==> src/rtl/conv_sched_pkg.sv <==
// conv_sched_pkg: shared state encoding and elaboration-time helpers for the convolution scheduler
package conv_sched_pkg;

    typedef enum logic [2:0] {IDLE, LOAD_K, RUN, DRAIN, DONE} state_t;

    function automatic int out_dim(input int in_dim, input int k, input int stride);
        return (in_dim - k) / stride + 1;
    endfunction

    function automatic int clog2(input int v);
        int r;
        r = 0;
        for (int i = 0; (1 << i) < v; i++) r = i + 1;
        return r;
    endfunction

endpackage

==> src/rtl/conv_issue_pipe.sv <==
// conv_issue_pipe: fixed-latency delay line carrying issued output positions to the result strobe
module conv_issue_pipe #(
    parameter int DEPTH = 3,
    parameter int W     = 8
) (
    input  logic         clk,
    input  logic         rst,
    input  logic         in_valid,
    input  logic [W-1:0] in_x,
    input  logic [W-1:0] in_y,
    output logic         out_valid,
    output logic [W-1:0] out_x,
    output logic [W-1:0] out_y,
    output logic         empty
);

    logic [DEPTH-1:0] v;
    logic [W-1:0]     xs [DEPTH];
    logic [W-1:0]     ys [DEPTH];

    // shift one stage per cycle; empty slots carry zero coordinates
    always_ff @(posedge clk) begin
        if (rst) begin
            v <= '0;
            for (int i = 0; i < DEPTH; i++) begin
                xs[i] <= '0;
                ys[i] <= '0;
            end
        end else begin
            v[0]  <= in_valid;
            xs[0] <= in_valid ? in_x : '0;
            ys[0] <= in_valid ? in_y : '0;
            for (int i = 1; i < DEPTH; i++) begin
                v[i]  <= v[i-1];
                xs[i] <= xs[i-1];
                ys[i] <= ys[i-1];
            end
        end
    end

    // empty means nothing remains behind the output stage, so the pipe is clear after this cycle
    always_comb begin
        empty = 1'b1;
        for (int i = 0; i < DEPTH - 1; i++) empty = empty & ~v[i];
    end

    assign out_valid = v[DEPTH-1];
    assign out_x     = xs[DEPTH-1];
    assign out_y     = ys[DEPTH-1];

endmodule

==> src/rtl/conv_window_scheduler.sv <==
// conv_window_scheduler: walks the output grid of one conv layer and issues credited multiplier firings
module conv_window_scheduler
    import conv_sched_pkg::*;
#(
    parameter int IN_WIDTH     = 8,
    parameter int IN_HEIGHT    = 8,
    parameter int K_WIDTH      = 3,
    parameter int K_HEIGHT     = 3,
    parameter int STRIDE       = 1,
    parameter int PIPE_LATENCY = 3,
    parameter int CREDITS      = 16,
    parameter int COORD_W      = 8
) (
    input  logic               clk,
    input  logic               rst,
    input  logic               start,
    output logic               busy,
    output logic               done,
    output logic               kernel_load_req,
    input  logic               kernel_load_ack,
    output logic               win_req,
    output logic [COORD_W-1:0] win_x,
    output logic [COORD_W-1:0] win_y,
    input  logic               win_valid,
    output logic               mult_en,
    output logic               res_valid,
    output logic [COORD_W-1:0] res_x,
    output logic [COORD_W-1:0] res_y,
    input  logic               credit_return
);

    localparam int OUT_W = out_dim(IN_WIDTH, K_WIDTH, STRIDE);
    localparam int OUT_H = out_dim(IN_HEIGHT, K_HEIGHT, STRIDE);
    localparam int CW    = clog2(CREDITS + 1);

    state_t             state, nxt;
    logic [COORD_W-1:0] ox, oy;
    logic [CW-1:0]      cred_cnt;
    logic               issue, last_col, last_pos, pipe_empty;

    assign issue    = (state == RUN) && win_valid && (cred_cnt != '0);
    assign last_col = ox == COORD_W'(OUT_W - 1);
    assign last_pos = last_col && (oy == COORD_W'(OUT_H - 1));

    // state register
    always_ff @(posedge clk) state <= rst ? IDLE : nxt;

    // next-state: a layer ends once the final position issues and the pipe drains
    always_comb begin
        nxt = state;
        case (state)
            IDLE:    nxt = start ? LOAD_K : IDLE;
            LOAD_K:  nxt = kernel_load_ack ? RUN : LOAD_K;
            RUN:     nxt = (issue && last_pos) ? DRAIN : RUN;
            DRAIN:   nxt = pipe_empty ? DONE : DRAIN;
            DONE:    nxt = IDLE;
            default: nxt = IDLE;
        endcase
    end

    // state-decoded handshakes; window address is the output position scaled by stride
    always_comb begin
        busy            = (state == LOAD_K) || (state == RUN) || (state == DRAIN);
        done            = state == DONE;
        kernel_load_req = state == LOAD_K;
        win_req         = state == RUN;
        mult_en         = issue;
        win_x           = COORD_W'(ox * STRIDE);
        win_y           = COORD_W'(oy * STRIDE);
    end

    // raster walk over the output grid, returned to origin after the final position
    always_ff @(posedge clk) begin
        if (rst || (state == IDLE && start) || (issue && last_pos)) begin
            ox <= '0;
            oy <= '0;
        end else if (issue) begin
            ox <= last_col ? '0 : ox + 1'b1;
            oy <= last_col ? oy + 1'b1 : oy;
        end
    end

    // downstream slot credits: spend on issue, refund on return, saturate at full
    always_ff @(posedge clk) begin
        if (rst)
            cred_cnt <= CW'(CREDITS);
        else if (issue && !credit_return)
            cred_cnt <= cred_cnt - 1'b1;
        else if (!issue && credit_return && cred_cnt != CW'(CREDITS))
            cred_cnt <= cred_cnt + 1'b1;
    end

    conv_issue_pipe #(
        .DEPTH (PIPE_LATENCY),
        .W     (COORD_W)
    ) u_pipe (
        .clk       (clk),
        .rst       (rst),
        .in_valid  (issue),
        .in_x      (ox),
        .in_y      (oy),
        .out_valid (res_valid),
        .out_x     (res_x),
        .out_y     (res_y),
        .empty     (pipe_empty)
    );

endmodule

==> config.mk <==
export PLATFORM = ihp-sg13g2
export DESIGN_NAME = conv_window_scheduler
export DESIGN_NICKNAME = d
export VERILOG_FILES = /design/src/rtl/conv_sched_pkg.sv /design/src/rtl/conv_issue_pipe.sv /design/src/rtl/conv_window_scheduler.sv
export SDC_FILE = /design/constraint.sdc
export NUM_CORES = 1
export LEC_CHECK = 0
export BUFFER_PORTS_ARGS = -buffer_cell sg13g2_buf_2
export CORE_UTILIZATION = 30
export CTS_CLUSTER_SIZE = 6
export DETAILED_ROUTE_END_ITERATION = 8
export PLACE_DENSITY = 0.53
export SETUP_SLACK_MARGIN = 0.4
export SYNTH_ARGS = -nofsm -noshare
export SYNTH_HDL_FRONTEND = slang
export SYNTH_SLANG_ARGS = --single-unit
export TNS_END_PERCENT = 20
==> constraint.sdc <==
create_clock -name clk -period 1.5 [get_ports clk]
set_input_delay 0.075 -clock clk [delete_from_list [all_inputs] [get_ports clk]]
set_output_delay 0.075 -clock clk [all_outputs]
set_load 0.02 [all_outputs]
==> impl_metrics.toml, run 1 <==
[place]
place.gp.congestion = 0.458
place_area_sq_um = 6600
dpl.cell_count = 399
io_buffers = 43
dp_hpwl_um = 6350

[pwr]
p_leak_nw = 738
p_per_area_nw_per_um2 = 585
ir_drop_uv = 5150
totalPowerFinal_mw = 4.30

[run]
drv_cap = 0

[route]
dr.pass1.iters = 4
wl_metal3_um = 3560
vias = 2206
drc = 0
vias_per_cell = 4.85
ant_nets = 0
wl_metal2_um = 5350
wire_per_inst_um = 19.9
wl_metal4_um = 151
wirelength_um = 9060
drt_iter0_drc = 101

[clock_network]
numClockSinks = 75
clk_pin_slew_worst_paths_ns = 0.04
cts_buffers = 17
cts_root_buffer = "buf_4"
cts.htree.levels = 4
cts_tree = "built"
clock_latency_ns = 0.33
clk_path_buf_depth = 2

[sta]
fin_skew_ns = 0.00338
worstMarginPinSlew_ns = 0.212
setup-violations-final = 0
drv_fanout = 1
period_needed_ns = 1.14
maxSlewHeadroom_pct = 91.6
rsz0062_at_grt = "true"
tns_ns = 0
max_freq_mhz = 874
period_share_pct = 76.3
maxSlewViolCount = 0
hold_viol_final = 0

[die]
start_util_pct = 30.6
tapCellCount = 0
die_w_um = 173
die_y_um = 173
num_io_pins = 44
die_area_sq_um = 30000
core_sq_um = 18700
row_count = 36

[setup_path]
cp_max_fo = 6
worst-r2r-setup-slack_ns = 0.36
crit_arrival_ns = 1.36
cp.required_ns = 1.72
crit_type = "reg2reg"
crit_path_start_kind = "flip-flop"
endpoint_kind = "flip-flop"

[synth]
synth_commonest_cells = "dfrbpq_1 (75), nor2b_1 (38), and2_1 (23), nor2_1 (23), buf_1 (22)"
synth_seq_area_share_pct = 64.0
ys.warnings.count = 3
syn_area_per_cell_sq_um = 19.7
synth_cell_types = 35
synth_top_cell_by_area = "dfrbpq_1"
synth_cells = 291
ys.flop_type = "dfrbpq_1"
synth_most_common_cell = "dfrbpq_1"
synth.ff_latch_count = 75
synth_area_sq_um = 5740
synthTopCellsByArea = "dfrbpq_1 (64%), nor2b_1 (6.0%), and2_1 (3.6%), nor2_1 (2.9%), buf_1 (2.8%)"
synth_top_area_share_pct = 64.0

[final_layout]
stdcell_area_sq_um = 7360
diodes = 0
drive_gt1_share_pct = 22.2
stdcell_count = 455
fin_nets = 449
area_delta_synth_final_pct = 28.3

[grt]
antenna_found_initial = 0
grt-busiest-layer = "Metal2"
grt_overflow = 0
grt_pass1_wl_um = 14700
grtUsagemetal2_pct = 12.0
grt_pass1_vias = 2298
grt.total_usage_pct = 4.41
groute.layer.metal4.usage_pct = 0
grt_max_degree = 17
grtUsagemetal3_pct = 6.30

[hold_path]
min_path_type = "in2reg"

[outcome]
outcome = "finished, violations left"
violations = "fanout limit"
[report_power, final]
part	total, mW	switching, mW	internal [mW]
Sequential	2.73	0.00954	2.72
Clock	1.43	0.549	0.880
Combinational	0.144	0.0885	0.0558
Total	4.30	0.647	3.65
[stage by stage]
stage	utilization, %	hold slack, ns	setup slack [ns]
3_3_place_gp	35.2	0.247	0.201
6_report	39.3	0.0937	0.356
5_1_grt	39.3	0.0889	0.273
3_5_place_dp	35.2	0.248	0.161
4_1_cts	38.6	0.0794	0.314
2_1_floorplan	-	0.185	0.370
[cell type report]
type	instances	area [sq um]
multi-input cells	185	1880
clock buffers	26	457
inverters	5	27.2
clock inverters	5	27.2
repair buffers	84	728
tie cells	75	544
flip-flops and latches	75	3700
fillers	1205	11400
[logic make-up (layout without fill, tap and decap cells)]
logic type,count (synthesis),count (layout),share of synthesized area [%]
DFF,75,75,64.0
and+or+nand+nor,143,143,23.5
AOI/OAI and AO/OA,27,27,4.43
xor gates and xnor gates,11,11,2.78
other,1,75,0.127
muxes,4,4,1.27
buffers and inverters,30,120,3.83
[worst max-delay path, cell delays in order, from the launching register on]
cell      delay [ns]
dfrbpq_2        0.18
or4_1           0.22
nor3_2          0.12
nand3_1         0.12
buf_2           0.13
o21ai_1         0.15
and2_1          0.11
[routing by layer]
metal   vias to the layer above  share of wire (%)
Metal1                     1256                  -
Metal2                      922                 59
Metal3                       28                 39
Metal4                        0                1.7
Metal5                        -                  0
[repair_timing]
item / 4_1_cts / 5_1_grt
setup endpoints to repair: 39 / 41
resized for setup: 14 / 14
pin swaps: 14 / 11
endpoints found under the hold margin: 2 / 0
hold buffers: 2 / 0
setup buffers: 11 / 12
[registers in the layout (all words and copies together) (netlist names)]
signal	count
cred_cnt	5
ox	8
oy	8
state	3
u_pipe.v	3
u_pipe.xs	24
u_pipe.ys	24
[final timing paths]
path              depth (start not counted)          endpoint       startpoint
setup reg to reg                          6          state[0]            ox[3]
setup / recovery                          6          state[0]            ox[3]
hold reg to reg                           1  u_pipe.ys[0][16]  u_pipe.ys[0][8]
hold / removal                            4       cred_cnt[0]    credit_return
[cells in the final DEF, fill, tap and decap left out, types with 4 or more instances in the layout]
cell / count
tiehi: 75
dfrbpq_2: 12
nor2_2: 9
nor4_1: 6
xnor2_1: 8
nand4_1: 6
inv_1: 10
buf_2: 51
and2_1: 23
dfrbpq_1: 63
a21oi_1: 14
buf_1: 39
nand2_1: 10
nor3_1: 5
nor2_1: 15
buf_8: 16
nor2b_1: 38
nand3_1: 6
nand2b_1: 5
o21ai_1: 8
mux2_1: 4
(Power assumes the default switching activity.)
==> run 2, diff against run 1 <==
ABC_AREA = 1   (was default)
clock period = 1.19 ns   (was 1.5 ns; I/O delays follow)
==> impl_metrics.toml, run 2 <==
[setup_path]
worst-r2r-setup-slack_ns = -0.04
crit_start = "state[2]"
crit_arrival_ns = 1.44
cp_num_cells = 12
crit_path_cell_trace = "nor2_2 -> nand2_2 -> nor2b_2 -> nand2_2 -> buf_4 -> inv_4 -> nand3_1 -> buf_1 -> buf_2 -> inv_4 -> a21oi_2 -> nor3_2"
r2r_start = "state[2]"
ff2ff_path_depth = 12
crit_type = "reg2reg"
endpoint_kind = "flip-flop"
slowest_stage = "dfrbpq_1"
cpPeakStageDelay_ns = 0.18
crit-reg2reg-capture = "oy[1]"
cp_max_fo = 5
cp_top_family = "simple AND/OR/NAND/NOR gates"
cp.required_ns = 1.39
crit_path_start_kind = "flip-flop"
cp_num_buf_inv = 5

[hold_path]
holdPathEnd = "u_pipe.xs[0][12]"
min_path_type = "in2reg"
min_from = "rst"
hold_depth = 3

[synth]
synth_cell_types = 24
synth_seq_area_share_pct = 65.4
synth_top_area_share_pct = 65.4
synth_cells = 308
ys.warnings.count = 3
synth_area_sq_um = 5620
synth.ff_latch_count = 75
synth_top_cell_by_area = "dfrbpq_1"
synth_commonest_cells = "dfrbpq_1 (75), nor2_1 (38), nor2b_1 (37)"
synth_most_common_cell = "dfrbpq_1"
synthTopCellsByArea = "dfrbpq_1 (65%), nor2b_1 (6.0%), nor2_1 (4.9%), inv_1 (3.3%), buf_1 (2.7%)"
ys.flop_type = "dfrbpq_1"
syn_area_per_cell_sq_um = 18.3

[die]
die_area_sq_um = 29500
start_util_pct = 31.2
die_y_um = 172
tapCellCount = 0
num_io_pins = 44
core_sq_um = 18000
die_w_um = 172
row_count = 35

[outcome]
violations = "fanout limit, setup timing"
outcome = "finished, violations left"

[final_layout]
diodes = 0
stdcell_area_sq_um = 8050
fin_util_pct = 44.6
stdcell_count = 494
reg_top3 = "u_pipe.xs (24), u_pipe.ys (24)"
area_delta_synth_final_pct = 43.3
drive_gt1_share_pct = 34.6
n_fill_cell = 1098
final_common_cell = "tiehi"
layout_common_cells = "tiehi (75), dfrbpq_1 (59), buf_1 (47), buf_2 (43), nor2b_1 (36)"
fin_nets = 487

[clock_network]
clk_pin_slew_worst_paths_ns = 0.03
cts_root_buffer = "buf_4"
clk_path_buf_depth = 2
clock_latency_ns = 0.33
cts_tree = "built"
cts_buffers = 17
numClockSinks = 75
cts.htree.levels = 4

[pwr]
p_per_area_nw_per_um2 = 702
p_leak_nw = 671
ir_drop_uv = 9700
totalPowerFinal_mw = 5.65

[route]
wire_per_inst_um = 18.3
vias_per_cell = 4.63
dr.pass1.iters = 4
wl_metal3_um = 3570
ant_nets = 0
wirelength_um = 9040
wl_metal2_um = 5300
drt_iter0_drc = 59
drc = 0
wl_metal4_um = 172
vias = 2285

[grt]
grt_max_degree = 17
grt.total_usage_pct = 4.38
grt_pass1_wl_um = 14300
grt_pass1_vias = 2349
antenna_found_initial = 0
grt_overflow = 0

[sta]
max_freq_mhz = 811
fin_skew_ns = 0.00620
worst_slack_ns = -0.0434
maxSlewHeadroom_pct = 92.1
setup-violations-final = 7
period_needed_ns = 1.23
tns_ns = -0.115
period_share_pct = 104
hold_viol_final = 0
worstMarginPinSlew_ns = 0.197
maxSlewViolCount = 0
rsz0062_at_grt = "true"
drv_fanout = 1

[place]
dp_hpwl_um = 6390
io_buffers = 43
place.gp.congestion = 0.477
place_area_sq_um = 6710
dpl.cell_count = 435

[run]
drv_cap = 0
[run 2: cell types whose count changed in the layout (fill, tap and decap cells not counted), sizes merged, moves of 5 or more]
cell / before / now
inv: 10 / 40
nor2: 24 / 42
nand2b: 6 / 1
and2: 23 / 0
nand2: 11 / 26
nor3: 8 / 17
buf: 108 / 127
[run 2: what timing repair did]
item	CTS	global route
setup buffers	20	5
resized for setup	73	34
hold buffers	2	0
endpoints found under the setup margin	49	59
hold endpoints to repair	5	0
pin swaps	18	8
[run 2: stage by stage]
step / hold WS (ns) / worst slack [ns]
global route: 0.0129 / -0.159
finish: 0.0162 / -0.0434
global placement: 0.219 / -0.0319
floorplan: 0.193 / 0.0558
CTS: 0.0135 / -0.00493
detailed placement: 0.217 / -0.0802
[run 2: worst reg2reg max path: cells and delay by family, from the launching register on]
family	cells	stage delay, ns
buf+inv	5	0.38
simple gates	6	0.51
flops	1	0.18
compound gates	1	0.05
[run 2: how the worst max path moves through the flow]
stage             endpoint  slack [ns]
3_5_place_dp   cred_cnt[3]       -0.08
2_1_floorplan  cred_cnt[3]        0.06
5_1_grt              oy[4]       -0.16
3_3_place_gp         ox[7]       -0.03
4_1_cts              ox[6]      -0.005
6_report             oy[1]       -0.04
[run 2: layer usage]
metal / share of wire (%) / global-route usage [%]
Metal5: 0 / 0
Metal3: 39 / 6.58
Metal2: 59 / 11.4
Metal4: 1.9 / 0.0769
[run 2: kinds of logic after synthesis]
family                 share of synthesized area [%]
other                                          0.129
AND/OR/NAND/NOR                                 23.0
XOR/XNOR                                        1.55
buffers and inverters                           6.29
flip-flops                                      65.4
AO/OA/AOI/OAI                                   3.65
[run 2: layout make-up]
cell class	count	area (sq um)	share of cell area, %
repair buffers	102	1250	15.6
clock inverters	5	27.2	0.338
inverters	35	225	2.79
tie cells	75	544	6.76
flip-flops and latches	75	3700	46.0
clock buffers	27	464	5.77
multi-input cells	175	1830	22.8
[run 2: power breakdown]
part / total [mW] / internal, mW / switching (mW)
registers: 3.49 / 3.47 / 0.0197
logic: 0.358 / 0.148 / 0.210
clock network: 1.81 / 1.12 / 0.689
total: 5.65 / 4.74 / 0.918
==> run 3, diff against run 2 <==
==> constraint.sdc (replaced) <==
create_clock -name clk -period 1.19 [get_ports clk]
set_input_delay 0.0595 -clock clk [delete_from_list [all_inputs] [get_ports clk]]
set_output_delay 0.0595 -clock clk [all_outputs]
set_load 0.005 [all_outputs]
==> impl_metrics.toml, run 3 (synthesized netlist as in run 2, its figures left out) <==
[outcome]
outcome = "finished, violations left"
violations = "hold timing, fanout limit, setup timing"

[place]
dp_hpwl_um = 6310
dpl.cell_count = 433
io_buffers = 43
place.gp.congestion = 0.471
place_area_sq_um = 6670
place_worst_setup_slack_ns = -0.0868

[die]
tapCellCount = 0
die_y_um = 172
die_w_um = 172
num_io_pins = 44
start_util_pct = 31.2
core_sq_um = 18000
row_count = 35
die_area_sq_um = 29500

[clock_network]
numClockSinks = 75
clk_path_buf_depth = 2
cts.htree.levels = 4
clock_latency_ns = 0.33
clk_pin_slew_worst_paths_ns = 0.03
cts_buffers = 17
cts_root_buffer = "buf_4"
postCtsHoldBufs = 2
cts_tree = "built"

[setup_path]
cp_top_family = "simple AND/OR/NAND/NOR gates"
endpoint_kind = "flip-flop"
cp_max_fo = 5
cp_num_buf_inv = 2
cp.required_ns = 1.41
crit_path_start_kind = "flip-flop"
crit_type = "reg2reg"
slowest_stage = "dfrbpq_2"
crit_arrival_ns = 1.44
crit_path_cell_trace = "nor2_2 -> nand2_2 -> nor2b_2 -> nand2_2 -> buf_1 -> inv_2 -> nand3_1 -> nor4_2 -> nand3_1 -> o21ai_1 -> nor2_1"
cpPeakStageDelay_ns = 0.19

[sta]
setup-violations-final = 3
tns_ns = -0.0624
period_share_pct = 103
maxSlewHeadroom_pct = 92.5
hold_viol_final = 1
worst_slack_ns = -0.0316
max_freq_mhz = 819
worstMarginPinSlew_ns = 0.188
drv_fanout = 1
maxSlewViolCount = 0
rsz0062_at_grt = "true"
period_needed_ns = 1.22
hold_slack_ns = -0.00501
fin_skew_ns = 0.00405

[pwr]
p_clk_share_pct = 32.1
intPower_mw = 4.72
p_leak_nw = 682
p_seq_share_pct = 61.8
comb_power_share_pct = 6.1
netSwitchingFraction_pct = 16.3
p_per_area_nw_per_um2 = 743
ir_drop_uv = 10800
totalPowerFinal_mw = 5.64
switchingPower_uw = 917

[route]
vias_per_cell = 4.62
wirelength_um = 8680
wire_per_inst_um = 18.1
drc = 0
ant_nets = 0
dr.pass1.iters = 4
drt_iter0_drc = 71
vias = 2214

[final_layout]
drive_gt1_share_pct = 29.6
fin_nets = 472
diodes = 0
n_fill_cell = 1140
area_delta_synth_final_pct = 35.0
stdcell_count = 479
reg_top3 = "u_pipe.xs (24), u_pipe.ys (24)"
final_common_cell = "tiehi"
layout_common_cells = "tiehi (75), dfrbpq_1 (61), buf_2 (50), nor2b_1 (37), buf_1 (37)"
stdcell_area_sq_um = 7590

[hold_path]
min_path_type = "in2reg"

[run]
drv_cap = 0

[grt]
grt.total_usage_pct = 4.30
grt_overflow = 0
antenna_found_initial = 0
grt_max_degree = 17
grt_pass1_vias = 2400
grt_pass1_wl_um = 14000
==> run 3: changes by cell type in the layout (fill, tap and decap cells not counted), moves of 4 or more <==
| cell | change |
|---|---|
| buf_1 | -10 |
| nor2_1 | +17 |
| buf_16 | -5 |
| inv_1 | +5 |
| buf_2 | +7 |
| nor2_2 | -17 |
| buf_8 | -6 |
| inv_4 | -4 |
==> run 3: power groups by stage <==
stage | Combinational (mW) | Sequential [mW] | Clock, mW
global route | 0.390 | 3.49 | 1.99
floorplan | 0.196 | 3.52 | 0
finish | 0.345 | 3.49 | 1.81
global placement | 0.270 | 3.52 | 0
CTS | 0.305 | 3.49 | 1.87
detailed placement | 0.275 | 3.52 | 0
==> run 3: final timing paths <==
check | startpoint | endpoint | slack, ns | cells after the start
worst min-delay path | rst | oy[0] | -0.005 | 4
worst max register to register | state[2] | oy[4] | -0.03 | 11
worst min register to register | u_pipe.xs[0][12] | u_pipe.xs[0][20] | 0.26 | 1
worst max-delay path | state[2] | oy[4] | -0.03 | 11
==> run 3: layout make-up <==
type	count	area (sq um)	area share (%)
multi-input combinational	175	1790	23.6
clock inverter	5	27.2	0.359
timing repair buffer	87	862	11.4
inverter	35	201	2.65
clock buffer	27	464	6.12
sequential	75	3700	48.7
tie	75	544	7.17
==> run 3: repair_timing <==
| action | in CTS | in global routing |
|---|---|---|
| pin swaps | 4 | 7 |
| cloned | 0 | 0 |
| gates resized for setup | 32 | 25 |
| setup endpoints to repair | 47 | 53 |
| setup buffers | 6 | 6 |
| hold endpoints to repair | 4 | 1 |
==> run 3: per-layer routing <==
layer | wire (um) | vias to the layer above | GRT usage [%]
Metal5 | 0 | - | 0
Metal2 | 5080 | 918 | 11.1
Metal4 | 97 | 0 | 0
Metal3 | 3500 | 18 | 6.56
Metal1 | - | 1278 | -
==> run 3: metrics by stage <==
stage / util [%] / hold WS (ns)
finish: 42.1 / -0.00501
global route: 42.1 / -0.00301
CTS: 41.1 / -0.00460
detailed placement: 37.0 / 0.239
global placement: 37.0 / 0.234
floorplan: - / 0.193
==> run 3: tightest hold or removal path: stages <==
cell and delay, ns:
buf_2 0.07, nor2_1 0.07, nand2_1 0.05, a21oi_1 0.03
